$ cat src/rtl/fsk_pkg.sv
// fsk_pkg: shared state encoding, default parameters and width helper for the FSK modulator.
// Also used by the receiver's reference-tone generator.
package fsk_pkg;
   typedef enum logic [1:0] {IDLE, TX, DONE} state_t;
   localparam int CODE_W     = 11;
   localparam int BIT_CYCLES = 16;
   localparam int HALF0      = 4;
   localparam int HALF1      = 2;
   function automatic int clog2_min1(input int n);
      return (n <= 2) ? 1 : $clog2(n);
   endfunction
endpackage

$ cat src/rtl/fsk_tone_gen.sv
// fsk_tone_gen: continuous-phase square-wave tone, half-period chosen by sel (1 -> HALF1, 0 -> HALF0).
// The wave is held at 0 with the phase cleared whenever en is low.
module fsk_tone_gen #(
   parameter int HALF0 = fsk_pkg::HALF0,
   parameter int HALF1 = fsk_pkg::HALF1
) (
   input  logic clk,
   input  logic reset,
   input  logic en,
   input  logic sel,
   output logic wave
);
   import fsk_pkg::*;
   localparam int PW = clog2_min1(HALF0);
   logic [PW-1:0] phase_cnt;
   logic [PW-1:0] half_m1;
   assign half_m1 = sel ? PW'(HALF1 - 1) : PW'(HALF0 - 1);
   // >= lets a switch to the shorter tone toggle on the next clock instead of wrapping
   always_ff @(posedge clk or negedge reset)
      if (!reset) begin
         phase_cnt <= '0;
         wave      <= 1'b0;
      end else if (!en) begin
         phase_cnt <= '0;
         wave      <= 1'b0;
      end else if (phase_cnt >= half_m1) begin
         phase_cnt <= '0;
         wave      <= ~wave;
      end else
         phase_cnt <= phase_cnt + PW'(1);
endmodule

$ cat src/rtl/fsk_modulator.sv
// fsk_modulator: captures a codeword on a rising send edge and transmits it MSB-first
// as continuous-phase binary FSK, BIT_CYCLES clocks per bit.
module fsk_modulator #(
   parameter int WIDTH      = fsk_pkg::CODE_W,
   parameter int BIT_CYCLES = fsk_pkg::BIT_CYCLES,
   parameter int HALF0      = fsk_pkg::HALF0,
   parameter int HALF1      = fsk_pkg::HALF1
) (
   input  logic             clk,
   input  logic             reset,
   input  logic [WIDTH-1:0] code,
   input  logic             send,
   output logic             fsk_out,
   output logic             bit_out,
   output logic             busy,
   output logic             done,
   output logic             overrun
);
   import fsk_pkg::*;
   localparam int CW = clog2_min1(BIT_CYCLES);
   localparam int IW = clog2_min1(WIDTH);
   state_t           state;
   logic             send_d;
   logic             start;
   logic             bit_end;
   logic             last_bit;
   logic             tone_en;
   logic [WIDTH-2:0] shreg;
   logic [IW-1:0]    bit_idx;
   logic [CW-1:0]    cyc_cnt;
   assign start    = send & ~send_d;
   assign bit_end  = cyc_cnt == CW'(BIT_CYCLES - 1);
   assign last_bit = bit_idx == IW'(WIDTH - 1);
   // the tone is cleared on the frame's final clock so fsk_out is already 0 when done shows
   assign tone_en  = (state == TX) && !(bit_end && last_bit);
   always_ff @(posedge clk or negedge reset)
      if (!reset) begin
         state   <= IDLE;
         send_d  <= 1'b0;
         shreg   <= '0;
         bit_idx <= '0;
         cyc_cnt <= '0;
         bit_out <= 1'b0;
         busy    <= 1'b0;
         done    <= 1'b0;
         overrun <= 1'b0;
      end else begin
         send_d <= send;
         done   <= 1'b0;
         case (state)
            IDLE:
               if (start) begin
                  shreg   <= code[WIDTH-2:0];
                  bit_idx <= '0;
                  cyc_cnt <= '0;
                  bit_out <= code[WIDTH-1];
                  busy    <= 1'b1;
                  state   <= TX;
               end
            TX: begin
               if (start) overrun <= 1'b1;
               if (!bit_end)
                  cyc_cnt <= cyc_cnt + CW'(1);
               else if (last_bit) begin
                  cyc_cnt <= '0;
                  busy    <= 1'b0;
                  done    <= 1'b1;
                  bit_out <= 1'b0;
                  state   <= DONE;
               end else begin
                  cyc_cnt <= '0;
                  bit_idx <= bit_idx + IW'(1);
                  bit_out <= shreg[WIDTH-2];
                  shreg   <= {shreg[WIDTH-3:0], 1'b0};
               end
            end
            default: begin
               if (start) overrun <= 1'b1;
               state <= IDLE;
            end
         endcase
      end
   fsk_tone_gen #(.HALF0(HALF0), .HALF1(HALF1)) u_tone (
      .clk   (clk),
      .reset (reset),
      .en    (tone_en),
      .sel   (bit_out),
      .wave  (fsk_out)
   );
endmodule
$ cat config.mk
export PLATFORM = asap7
export DESIGN_NAME = fsk_modulator
export DESIGN_NICKNAME = d
export VERILOG_FILES = /design/src/rtl/fsk_pkg.sv /design/src/rtl/fsk_tone_gen.sv /design/src/rtl/fsk_modulator.sv
export SDC_FILE = /design/constraint.sdc
export NUM_CORES = 1
export LEC_CHECK = 0
export BUFFER_PORTS_ARGS = -buffer_cell BUFx2_ASAP7_75t_R
export CORE_MARGIN = 1.5
export CORE_UTILIZATION = 45
export CORNER = BC
export DETAILED_ROUTE_END_ITERATION = 8
export PLACE_DENSITY = 0.68
export SETUP_SLACK_MARGIN = 5.0
export SLEW_MARGIN = 20
export SYNTH_ARGS = -nofsm -noshare
export SYNTH_HDL_FRONTEND = slang
export SYNTH_SLANG_ARGS = --single-unit
$ cat constraint.sdc
# times in ps, capacitances in fF
create_clock -name clk -period 179 [get_ports clk]
set_input_delay 35.8 -clock clk [delete_from_list [all_inputs] [get_ports clk]]
set_output_delay 35.8 -clock clk [all_outputs]
set_load 2 [all_outputs]
==> results of run 1 <==
[cells by family (layout without fill, tap and decap cells)]
family          Yosys count  in the layout  share of synthesized area [%]
simple gates             45             45                           20.6
xor+xnor                  2              2                           1.54
fa+ha+maj                 1              1                          0.629
flops                    28             28                           50.9
compound gates           42             42                           21.2
other cells               1             28                          0.210
buf+inv                  18             48                           4.96
[per-stage QoR]
step	util [%]	cells	worst slack (ps)	total power, mW	TNS (ps)
after global routing	59.1	242	-3.72	1.49	-22.2
after floorplan	-	164	-8.91	1.19	-80.8
final	59.1	242	-0.340	1.44	-0.340
after global placement	58.2	237	7.03	1.32	0
after CTS	59.1	242	2.11	1.44	0
after detailed placement	58.2	237	5.76	1.34	0
[synth_stat cells]
library cell | count | area share (%)
BUFx6f | 1 | 0.70
NOR3x1 | 2 | 1.5
INVx1 | 13 | 2.7
MAJx2 | 1 | 0.63
OA211x2 | 1 | 0.56
AOI211x1 | 1 | 0.84
OR2x2 | 3 | 1.3
AND2x2 | 4 | 1.7
NOR2x1 | 9 | 3.8
AO211x2 | 1 | 1.1
AND3x2 | 1 | 0.49
BUFx3 | 2 | 0.84
OA21x2 | 14 | 6.8
NAND2x1 | 13 | 5.5
OR2x4 | 1 | 0.56
BUFx2 | 2 | 0.70
AND3x1 | 3 | 1.3
DFFASRHQNx1 | 28 | 51
XNOR2x2 | 1 | 0.77
AO22x1 | 1 | 0.63
OR3x1 | 1 | 0.42
AOI21x1 | 1 | 0.56
AO21x1 | 18 | 7.5
XOR2x2 | 1 | 0.77
OR4x1 | 1 | 0.49
OAI21x1 | 3 | 1.7
AO221x1 | 2 | 1.4
NOR2x2 | 1 | 0.70
OR4x2 | 1 | 0.56
AND4x1 | 5 | 2.4
TIEHIx1 | 1 | 0.21
[power by group through the flow]
stage	registers, mW	logic, mW	clock network, mW
2_1_floorplan	0.464	0.726	0
3_3_place_gp	0.461	0.864	0
3_5_place_dp	0.462	0.880	0
4_1_cts	0.456	0.890	0.0920
5_1_grt	0.462	0.930	0.0990
6_report	0.456	0.890	0.0898
[final cells by class]
type                       count  area share, %
tap                           48           5.41
inverter                      13           2.26
clock buffer                   3          0.846
timing repair buffer          32           10.2
sequential                    28           41.1
multi-input combinational     90           35.5
tie                           28           4.74
[state kept, by name (all words and copies together), names as in the netlist]
signal and flops:
bit_idx 4, bit_out 1, busy 1, cyc_cnt 4, done 1, overrun 1
send_d 1, shreg 10, state 2, u_tone.phase_cnt 2, u_tone.wave 1
[worst max path at each step]
stage | slack (ps) | start | endpoint
CTS | 2 | cyc_cnt[2]$_DFFE_PN0P_ | shreg[6]$_DFFE_PN0P_
global route | -4 | cyc_cnt[2]$_DFFE_PN0P_ | shreg[3]$_DFFE_PN0P_
global placement | 7 | cyc_cnt[0]$_DFFE_PN0P_ | shreg[4]$_DFFE_PN0P_
finish | -0.3 | cyc_cnt[2]$_DFFE_PN0P_ | shreg[6]$_DFFE_PN0P_
detailed placement | 6 | cyc_cnt[3]$_DFFE_PN0P_ | shreg[2]$_DFFE_PN0P_
floorplan | -9 | cyc_cnt[0]$_DFFE_PN0P_ | shreg[1]$_DFFE_PN0P_
[placed cells by master, fill, tap and decap left out, types with 2 or more instances in the layout]
cell type	synthesis	layout
DFFASRHQNx1	28	28
AND2x2	4	4
OR2x2	3	3
AO21x1	18	18
OAI21x1	3	3
NOR2x1	9	9
OA21x2	14	14
NOR3x1	2	2
INVx1	13	12
AND4x1	5	5
NAND2x1	13	13
AND3x1	3	3
BUFx3	2	11
AO221x1	2	2
TIEHIx1	1	28
BUFx2	2	22
BUFx6f	1	2
[routing by layer]
metal | up-vias | wire (um) | global-route usage (%)
M1 | 550 | - | -
M2 | 793 | 145 | 11.0
M3 | 57 | 191 | 9.82
M4 | 16 | 22 | 1.29
M5 | 0 | 14 | 1.55
M6 | 0 | 0 | 0
M7 | - | 0 | 0
[repair_timing]
item / in CTS / in global routing
setup buffers: 1 / 0
hold endpoints to repair: 1 / 0
endpoints found under the setup margin: 10 / 10
hold buffers: 1 / 0
resized for setup: 1 / 0
==> flow_summary_export.csv, run 1 <==
group,metric,value,unit
place,place.port_buffers,18,
power_and_ir_drop,internal_power,0.875,mW
global_routing,grt_pass1_wl,620,um
power_and_ir_drop,power_density_relative_to_cell_area,55600,nW/um2
clock_network,clock_tree.htree_level_count,1,
power_and_ir_drop,pwr-share-comb,62.0,%
drt,route.final.wire_length,373,um
sta,number_of_endpoints_failing_setup_at_the_final_stage,1,
worst_setup_path,worst-path-stages,6,
place,post_dp_cell_area,25.5,um2
worst_setup_path,r2r_start,"cyc_cnt[2]$_DFFE_PN0P_",
drt,dr.first_iter.drc_count,51,
worst_setup_path,cp_cell_sequence,"OR4x2 -> AND3x2 -> AO211x2 -> BUFx6f -> NAND2x1 -> OA21x2",
die,die_w,9.81,um
sta,timing_hold_violations_final,0,
power_and_ir_drop,sequentialPowerShare,31.8,%
worst_setup_path,cpLargestDelayFamily,"simple AND/OR/NAND/NOR gates",
worst_setup_path,reg2reg_depth,6,
die,rows,24,
worst_setup_path,critPathMaxStageDelay,47,ps
die,top_level_pins,19,
worst_setup_path,crit-reg2reg-capture,"shreg[6]$_DFFE_PN0P_",
sta,layout_setup_ws,-0.340,ps
cells_and_area,syn2layout_area_growth,23.9,%
cells_and_area,seq_area,10.6,um2
global_routing,globalRouteTotalUtil,4.88,%
logic_synthesis,count_of_different_cell_masters_after_synthesis,31,
worst_setup_path,worstSetupPathType,"reg2reg",
run_status,run_status,"finished, violations left",
sta,max_slew.worst_pin.slew,93.7,ps
clock_network,clk_latency,37,ps
die,die_ar,96.2,um2
clock_network,numClockSinks,28,
drt,num_vias,1416,
drt,detail-route-antenna-nets,0,
die,core_area,43.7,um2
worst_setup_path,cpMaxStageDelayCell,"DFFASRHQNx1",
cells_and_area,multi_input_area,9.17,um2
cells_and_area,final_layout_size_suffix_gt1_share,34.0,%
worst_setup_path,worstSetupEndpointType,"flip-flop",
drt,remaining_drc_errors,0,
drt,vias_per_cell,5.85,
power_and_ir_drop,pwr-share-clk,6.2,%
logic_synthesis,synthesis.area,20.9,um2
job,cap_violations,0,
sta,rsz0062_at_grt,"yes",
cells_and_area,nFillCells,239,
sta,layout_min_cycle_time,179,ps
power_and_ir_drop,ir_drop,9.28,mV
cells_and_area,design.final.nets,210,
sta,layout_worst_path_cycle_share,100,%
power_and_ir_drop,total_leakage_power,12.8,nW
worst_setup_path,worst_ep_required_time,204,ps
sta,finalMaxSlewViolations,0,
place,gp_congestion,0.511,
logic_synthesis,synthesis.yosys.warnings,1,
logic_synthesis,ffs_latches_synth,28,
clock_network,cts_buffer_depth,2,
die,die_height,9.81,um
cells_and_area,final_design_area_no_fill,25.9,um2
cells_and_area,num_antenna_cells,0,
clock_network,clock_tree_from_tritoncts,"done",
global_routing,gr-total-overflow,0,
worst_setup_path,cp_num_buf_inv,1,
die,initial_utilization,47.7,%
logic_synthesis,number_of_instances_in_the_synthesized_netlist,137,
sta,whs,5.94,ps
power_and_ir_drop,power.switching,0.561,mW
worst_setup_path,r2r_slack,-0.3,ps
drt,first_pass_detailed_route_iteration_total,3,
worst_setup_path,crit_path_start_kind,"flip-flop",
power_and_ir_drop,switching_share,39.1,%
worst_setup_path,crit_path_max_fanout,13,
sta,fin_worst_skew,3.55,ps
global_routing,grt_max_degree,29,
drt,wire_per_inst,1.54,um
min_path,min-delay-path-class,"in2async",
clock_network,worst_setup_hold_path_clk_slew,33,ps
worst_setup_path,cp.arrival,204,ps
logic_synthesis,synthesis.area_per_instance,0.152,um2
global_routing,grt_pass1_vias,1364,
sta,max_slew_margin_vs_limit,70.7,%
logic_synthesis,sequential_element_share_of_the_synthesized_area,50.9,%
sta,achievable-frequency,5580,MHz
clock_network,cts.root.buffer_cell,"BUFx2",
run_status,violations,"negative setup slack",
clock_network,cts_inserted_buffers,3,
place,detailed_place_hpwl,276,um
No activity file was read; power rests on OpenSTA's default activity.
==> run 2: changes to the inputs <==
BUFFER_PORTS_ARGS = -buffer_cell BUFx4_ASAP7_75t_R   (was -buffer_cell BUFx2_ASAP7_75t_R)
==> run 2 against run 1 <==
  * The run still ends with negative setup slack unresolved
  * Hold slack better by 3.6 ps
  * Clock-buffer cell count up 1
  * Total power up 2.7%
  * Clock power up 33%
  * Largest power group unchanged
  * Highest routed layer unchanged
==> flow_summary_export.csv, run 2 (synthesis gave the netlist of run 1 again) <==
group,metric,value,unit
run_status,run_status,"finished, violations left",
run_status,violations,"negative setup slack",
sta,fin_worst_skew,5.30,ps
worst_setup_path,critPathMaxStageDelay,50,ps
place,post_dp_cell_area,26.0,um2
die,rows,24,
drt,route.final.wire_length,355,um
power_and_ir_drop,ir_drop,8.57,mV
cells_and_area,final_design_area_no_fill,26.7,um2
cells_and_area,final_layout_size_suffix_gt1_share,34.2,%
place,place.port_buffers,18,
clock_network,clock_tree_from_tritoncts,"done",
power_and_ir_drop,power_density_relative_to_cell_area,55300,nW/um2
global_routing,grt_pass1_vias,1341,
place,gp_congestion,0.488,
worst_setup_path,cpMaxStageDelayCell,"DFFASRHQNx1",
global_routing,gr-total-overflow,0,
cells_and_area,most-common-layout-cells,"28 x DFFASRHQNx1, 28 x TIEHIx1, 18 x AO21x1, 18 x BUFx4, 14 x OA21x2",
cells_and_area,syn2layout_area_growth,27.8,%
place,detailed_place_hpwl,264,um
worst_setup_path,worstSetupPathType,"reg2reg",
worst_setup_path,crit_path_max_fanout,13,
sta,achievable-frequency,5450,MHz
drt,first_pass_detailed_route_iteration_total,3,
cells_and_area,nFillCells,243,
sta,layout_setup_ws,-4.54,ps
clock_network,cts_buffer_depth,2,
sta,max_slew_margin_vs_limit,82.6,%
cells_and_area,top_register,"shreg",
cells_and_area,num_antenna_cells,0,
sta,rsz0062_at_grt,"yes",
drt,detail-route-antenna-nets,0,
sta,layout_worst_path_cycle_share,103,%
worst_setup_path,cp_cell_sequence,"OR4x2 -> AND3x2 -> AO211x2 -> BUFx6f -> NAND2x1 -> OA21x2",
drt,num_vias,1422,
worst_setup_path,cp.arrival,208,ps
sta,finalMaxSlewViolations,0,
clock_network,clock_tree.htree_level_count,1,
worst_setup_path,worst-path-stages,6,
job,cap_violations,0,
min_path,whs_endpoint,"send_d$_DFF_PN0_",
clock_network,numClockSinks,28,
sta,fin_setup_tns,-31.9,ps
worst_setup_path,crit-reg2reg-capture,"shreg[2]$_DFFE_PN0P_",
clock_network,cts_inserted_buffers,3,
clock_network,clk_latency,39,ps
die,die_height,9.81,um
sta,timing_hold_violations_final,0,
drt,remaining_drc_errors,0,
sta,number_of_endpoints_failing_setup_at_the_final_stage,9,
min_path,min-delay-path-class,"in2reg",
drt,wire_per_inst,1.45,um
worst_setup_path,r2r_start,"cyc_cnt[3]$_DFFE_PN0P_",
die,die_w,9.81,um
worst_setup_path,cp_num_buf_inv,1,
place,detailedPlace.worstSlack,5.33,ps
worst_setup_path,worst_ep_required_time,204,ps
min_path,timing.hold.worst_path_depth,2,
worst_setup_path,reg2reg_depth,6,
worst_setup_path,worstSetupEndpointType,"flip-flop",
power_and_ir_drop,total_leakage_power,13.8,nW
die,core_area,43.7,um2
die,top_level_pins,19,
die,initial_utilization,47.7,%
global_routing,globalRouteTotalUtil,4.52,%
cells_and_area,design.final.nets,211,
die,die_ar,96.2,um2
drt,dr.first_iter.drc_count,29,
global_routing,grt_pass1_wl,585,um
global_routing,grt_max_degree,29,
clock_network,worst_setup_hold_path_clk_slew,36,ps
drt,vias_per_cell,5.83,
sta,layout_min_cycle_time,184,ps
clock_network,cts.root.buffer_cell,"BUFx2",
worst_setup_path,crit_path_start_kind,"flip-flop",
cells_and_area,layout_top_registers,"shreg: 10 flops, bit_idx: 4 flops, cyc_cnt: 4 flops",
worst_setup_path,cpLargestDelayFamily,"simple AND/OR/NAND/NOR gates",
worst_setup_path,r2r_slack,-5,ps
cells_and_area,largest_reg_flops,10,
sta,max_slew.worst_pin.slew,55.5,ps
min_path,holdCritStartpoint,"send",
==> run 2: cell types whose count changed in the layout (fill, tap and decap cells not counted), sizes merged <==
| cell | previous run | this run |
|---|---|---|
| BUF | 35 | 37 |
==> run 2: what timing repair did <==
action	in CTS	in global routing
setup buffers	1	0
endpoints found under the setup margin	11	9
resized for setup	0	0
hold buffers	1	1
pin swaps	0	0
endpoints found under the hold margin	1	2
==> run 2: layer usage <==
layer	vias up	track usage, %	routed length [um]
M7	-	0	0
M6	0	0	0
M5	0	1.85	14
M4	15	1.21	18
M3	62	9.02	179
M2	792	9.89	142
M1	553	-	-
==> run 2: power breakdown <==
part	total, mW	switching, mW	internal (mW)	leakage (nW)
combinational	0.906	0.414	0.492	10.1
clock	0.119	0.0703	0.0483	0.283
sequential	0.451	0.0749	0.377	3.34
==> run 2: worst max path at each step <==
stage,from,to,slack [ps]
floorplan,cyc_cnt[0]$_DFFE_PN0P_,shreg[1]$_DFFE_PN0P_,-9
global placement,cyc_cnt[2]$_DFFE_PN0P_,shreg[4]$_DFFE_PN0P_,7
detailed placement,cyc_cnt[3]$_DFFE_PN0P_,shreg[2]$_DFFE_PN0P_,5
CTS,cyc_cnt[0]$_DFFE_PN0P_,shreg[2]$_DFFE_PN0P_,-2
global route,cyc_cnt[0]$_DFFE_PN0P_,shreg[2]$_DFFE_PN0P_,-8
finish,cyc_cnt[3]$_DFFE_PN0P_,shreg[2]$_DFFE_PN0P_,-5
==> run 2: cell type report <==
type | instances | area (um2) | area share [%]
clock buffers | 4 | 0.394 | 1.48
repair buffers | 33 | 3.30 | 12.4
inverters | 13 | 0.569 | 2.13
multi-input cells | 90 | 9.17 | 34.4
flip-flops and latches | 28 | 10.6 | 39.8
tie cells | 28 | 1.22 | 4.59
well taps | 48 | 1.40 | 5.25
==> run 2: stage by stage <==
stage | instances | total power, mW | hold WS [ps] | util [%]
floorplan | 164 | 1.19 | 18.9 | -
finish | 244 | 1.48 | 9.58 | 61.0
global placement | 237 | 1.34 | 37.4 | 59.5
global route | 244 | 1.53 | 8.52 | 61.0
CTS | 243 | 1.48 | 1.68 | 60.8
detailed placement | 237 | 1.35 | 37.1 | 59.5
==> run 2: worst register-to-register path: cells and delay by family, from the launching register on <==
family	cells	stage delay (ps)
AO/OA/AOI/OAI	2	37
buffers and inverters	1	17
AND/OR/NAND/NOR	3	65
flip-flops	1	50
==> run 3: changes to the inputs <==
CORE_MARGIN = not set   (was 1.5)
PLACE_DENSITY = 0.66   (was 0.68)
clock period = 200 ps   (was 179 ps; I/O delays follow)
==> run 3 against run 2 <==
  * The flow now finishes without violations
  * Critical path depth down 1
  * Register-to-register slack better by 17 ps
  * Clock-buffer cell count down 1
  * Sequential power down 9.3%
  * Wire length down 0.28%
  * Maximum frequency down 2.4%
  * Critical endpoint is now shreg[3]$_DFFE_PN0P_
  * Highest routed layer unchanged
  * Sequential share of layout area up 1.4 points
  * Combinational power down 16%
  * Clock power down 34%
  * Worst setup slack better by 17 ps
  * Largest power group unchanged
==> flow_summary_export.csv, run 3 (synthesis gave the netlist of run 1 again) <==
group,metric,value,unit
sta,layout_min_cycle_time,188,ps
cells_and_area,layout_top_registers,"shreg: 10 flops, bit_idx: 4 flops, cyc_cnt: 4 flops",
place,gp_congestion,0.486,
drt,m4_length,20,um
die,initial_utilization,47.7,%
sta,achievable-frequency,5320,MHz
die,die_ar,77.6,um2
power_and_ir_drop,pwr-share-comb,61.1,%
worst_setup_path,worst-path-stages,5,
worst_setup_path,critPathMaxStageDelay,50,ps
clock_network,postCtsSetupRepairBufs,0,
worst_setup_path,worst_ep_required_time,228,ps
clock_network,numClockSinks,28,
power_and_ir_drop,ir_drop,7.55,mV
worst_setup_path,crit_path_max_fanout,10,
sta,number_of_endpoints_failing_setup_at_the_final_stage,0,
worst_setup_path,cpLargestDelayFamily,"simple AND/OR/NAND/NOR gates",
sta,timing_hold_violations_final,0,
sta,fin_worst_skew,3.61,ps
sta,max_slew_margin_vs_limit,83.8,%
worst_setup_path,cpMaxStageDelayCell,"DFFASRHQNx1",
power_and_ir_drop,totalPowerFinal,1.25,mW
sta,finalMaxSlewViolations,0,
cells_and_area,design.final.nets,203,
clock_network,worst_setup_hold_path_clk_slew,31,ps
die,die_w,8.81,um
cells_and_area,syn2layout_area_growth,23.6,%
drt,detail_route.wirelength.m2,140,um
clock_network,cts_inserted_buffers,3,
power_and_ir_drop,sequentialPowerShare,32.7,%
worst_setup_path,cp_cell_sequence,"OR4x2 -> AND3x2 -> AO211x2 -> NAND2x1 -> OA21x2",
worst_setup_path,worstSetupEndpointType,"flip-flop",
cells_and_area,most-common-layout-cells,"28 x DFFASRHQNx1, 28 x TIEHIx1, 18 x AO21x1, 18 x BUFx4, 14 x OA21x2",
power_and_ir_drop,pwr-share-clk,6.3,%
cells_and_area,seq_area,10.6,um2
clock_network,clock_tree.htree_level_count,1,
drt,remaining_drc_errors,0,
drt,wire_per_inst,1.51,um
power_and_ir_drop,power.switching,0.496,mW
drt,num_vias,1394,
drt,detail-route-antenna-nets,0,
cells_and_area,num_antenna_cells,0,
sta,fin_setup_tns,0,ps
global_routing,grt_pass1_vias,1299,
place,place.port_buffers,18,
cells_and_area,nFillCells,229,
power_and_ir_drop,power_density_relative_to_cell_area,48500,nW/um2
run_status,run_status,"finished clean",
drt,routed.top_layer,"M5",
worst_setup_path,worstSetupPathType,"reg2reg",
cells_and_area,top_register,"shreg",
sta,rsz0062_at_grt,"no",
die,core_area,43.7,um2
power_and_ir_drop,total_leakage_power,12.5,nW
clock_network,clock_tree_from_tritoncts,"done",
drt,route.final.wire_length,354,um
clock_network,cts.root.buffer_cell,"BUFx2",
drt,route.m3.wl,178,um
global_routing,globalRouteTotalUtil,6.02,%
min_path,min-delay-path-class,"in2reg",
worst_setup_path,crit_path_start_kind,"flip-flop",
power_and_ir_drop,internal_power,0.756,mW
min_path,timing.hold.worst_path_depth,1,
sta,layout_worst_path_cycle_share,94.0,%
drt,dr.first_iter.drc_count,34,
worst_setup_path,cp.arrival,216,ps
cells_and_area,final_layout_size_suffix_gt1_share,31.0,%
drt,vias_per_cell,5.93,
worst_setup_path,reg2reg_depth,5,
clock_network,post_cts.resized_instances,0,
cells_and_area,multi_input_area,9.40,um2
power_and_ir_drop,switching_share,39.6,%
clock_network,ctsHoldBuffers,0,
job,cap_violations,0,
sta,max_slew.worst_pin.slew,52.0,ps
place,detailed_place_hpwl,263,um
clock_network,clk_latency,37,ps
global_routing,grt_max_degree,29,
global_routing,gr-total-overflow,0,
clock_network,cts_buffer_depth,2,
drt,first_pass_detailed_route_iteration_total,2,
worst_setup_path,cp_num_buf_inv,0,
die,rows,24,
die,top_level_pins,19,
cells_and_area,largest_reg_flops,10,
die,die_height,8.81,um
global_routing,grt_pass1_wl,590,um
==> run 3: final cells by class <==
cell class | instances | share of cell area [%]
Sequential cell | 28 | 41.2
Multi-Input combinational cell | 91 | 36.5
Timing Repair Buffer | 24 | 9.16
Tap cell | 48 | 5.43
Tie cell | 28 | 4.75
Inverter | 13 | 2.20
Clock buffer | 3 | 0.848
==> run 3: final timing paths <==
kind	startpoint	end	slack, ps
worst min-delay path	send	send_d$_DFF_PN0_	4
max in group asynchronous	reset	bit_idx[1]$_DFFE_PN0P_	177
worst min register to register	overrun$_DFFE_PN0P_	overrun$_DFFE_PN0P_	39
worst max register to register	cyc_cnt[3]$_DFFE_PN0P_	shreg[3]$_DFFE_PN0P_	12
min in group asynchronous	reset	shreg[3]$_DFFE_PN0P_	5
worst max-delay path	cyc_cnt[3]$_DFFE_PN0P_	shreg[3]$_DFFE_PN0P_	12
==> run 3: per-layer routing <==
metal | track usage, % | up-vias
M1 | - | 539
M2 | 13.2 | 780
M3 | 12.6 | 59
M4 | 1.12 | 16
M5 | 2.39 | 0
M6 | 0 | 0
M7 | 0 | -
==> run 3: per-stage QoR <==
step	worst slack [ps]	util [%]	std cells	hold WS, ps	area (um2)
final	12.0	59.0	235	4.20	25.8
after global routing	9.06	59.0	235	1.96	25.8
after CTS	13.0	59.0	235	3.45	25.8
after detailed placement	7.26	57.9	231	38.0	25.3
after global placement	10.4	57.9	231	37.3	25.3
after floorplan	12.0	-	164	23.1	22.0
==> run 3: power by group through the flow <==
stage               logic (mW)  registers, mW  clock network, mW
floorplan                0.650          0.416                  0
finish                   0.765          0.409             0.0783
global route             0.799          0.415             0.0858
detailed placement       0.748          0.416                  0
CTS                      0.767          0.409             0.0812
global placement         0.735          0.414                  0
==> run 3: worst register-to-register path: stages (launching register included) <==
cell and delay, ps:
DFFASRHQNx1 50, OR4x2 39, AND3x2 24, AO211x2 33, NAND2x1 16, OA21x2 17
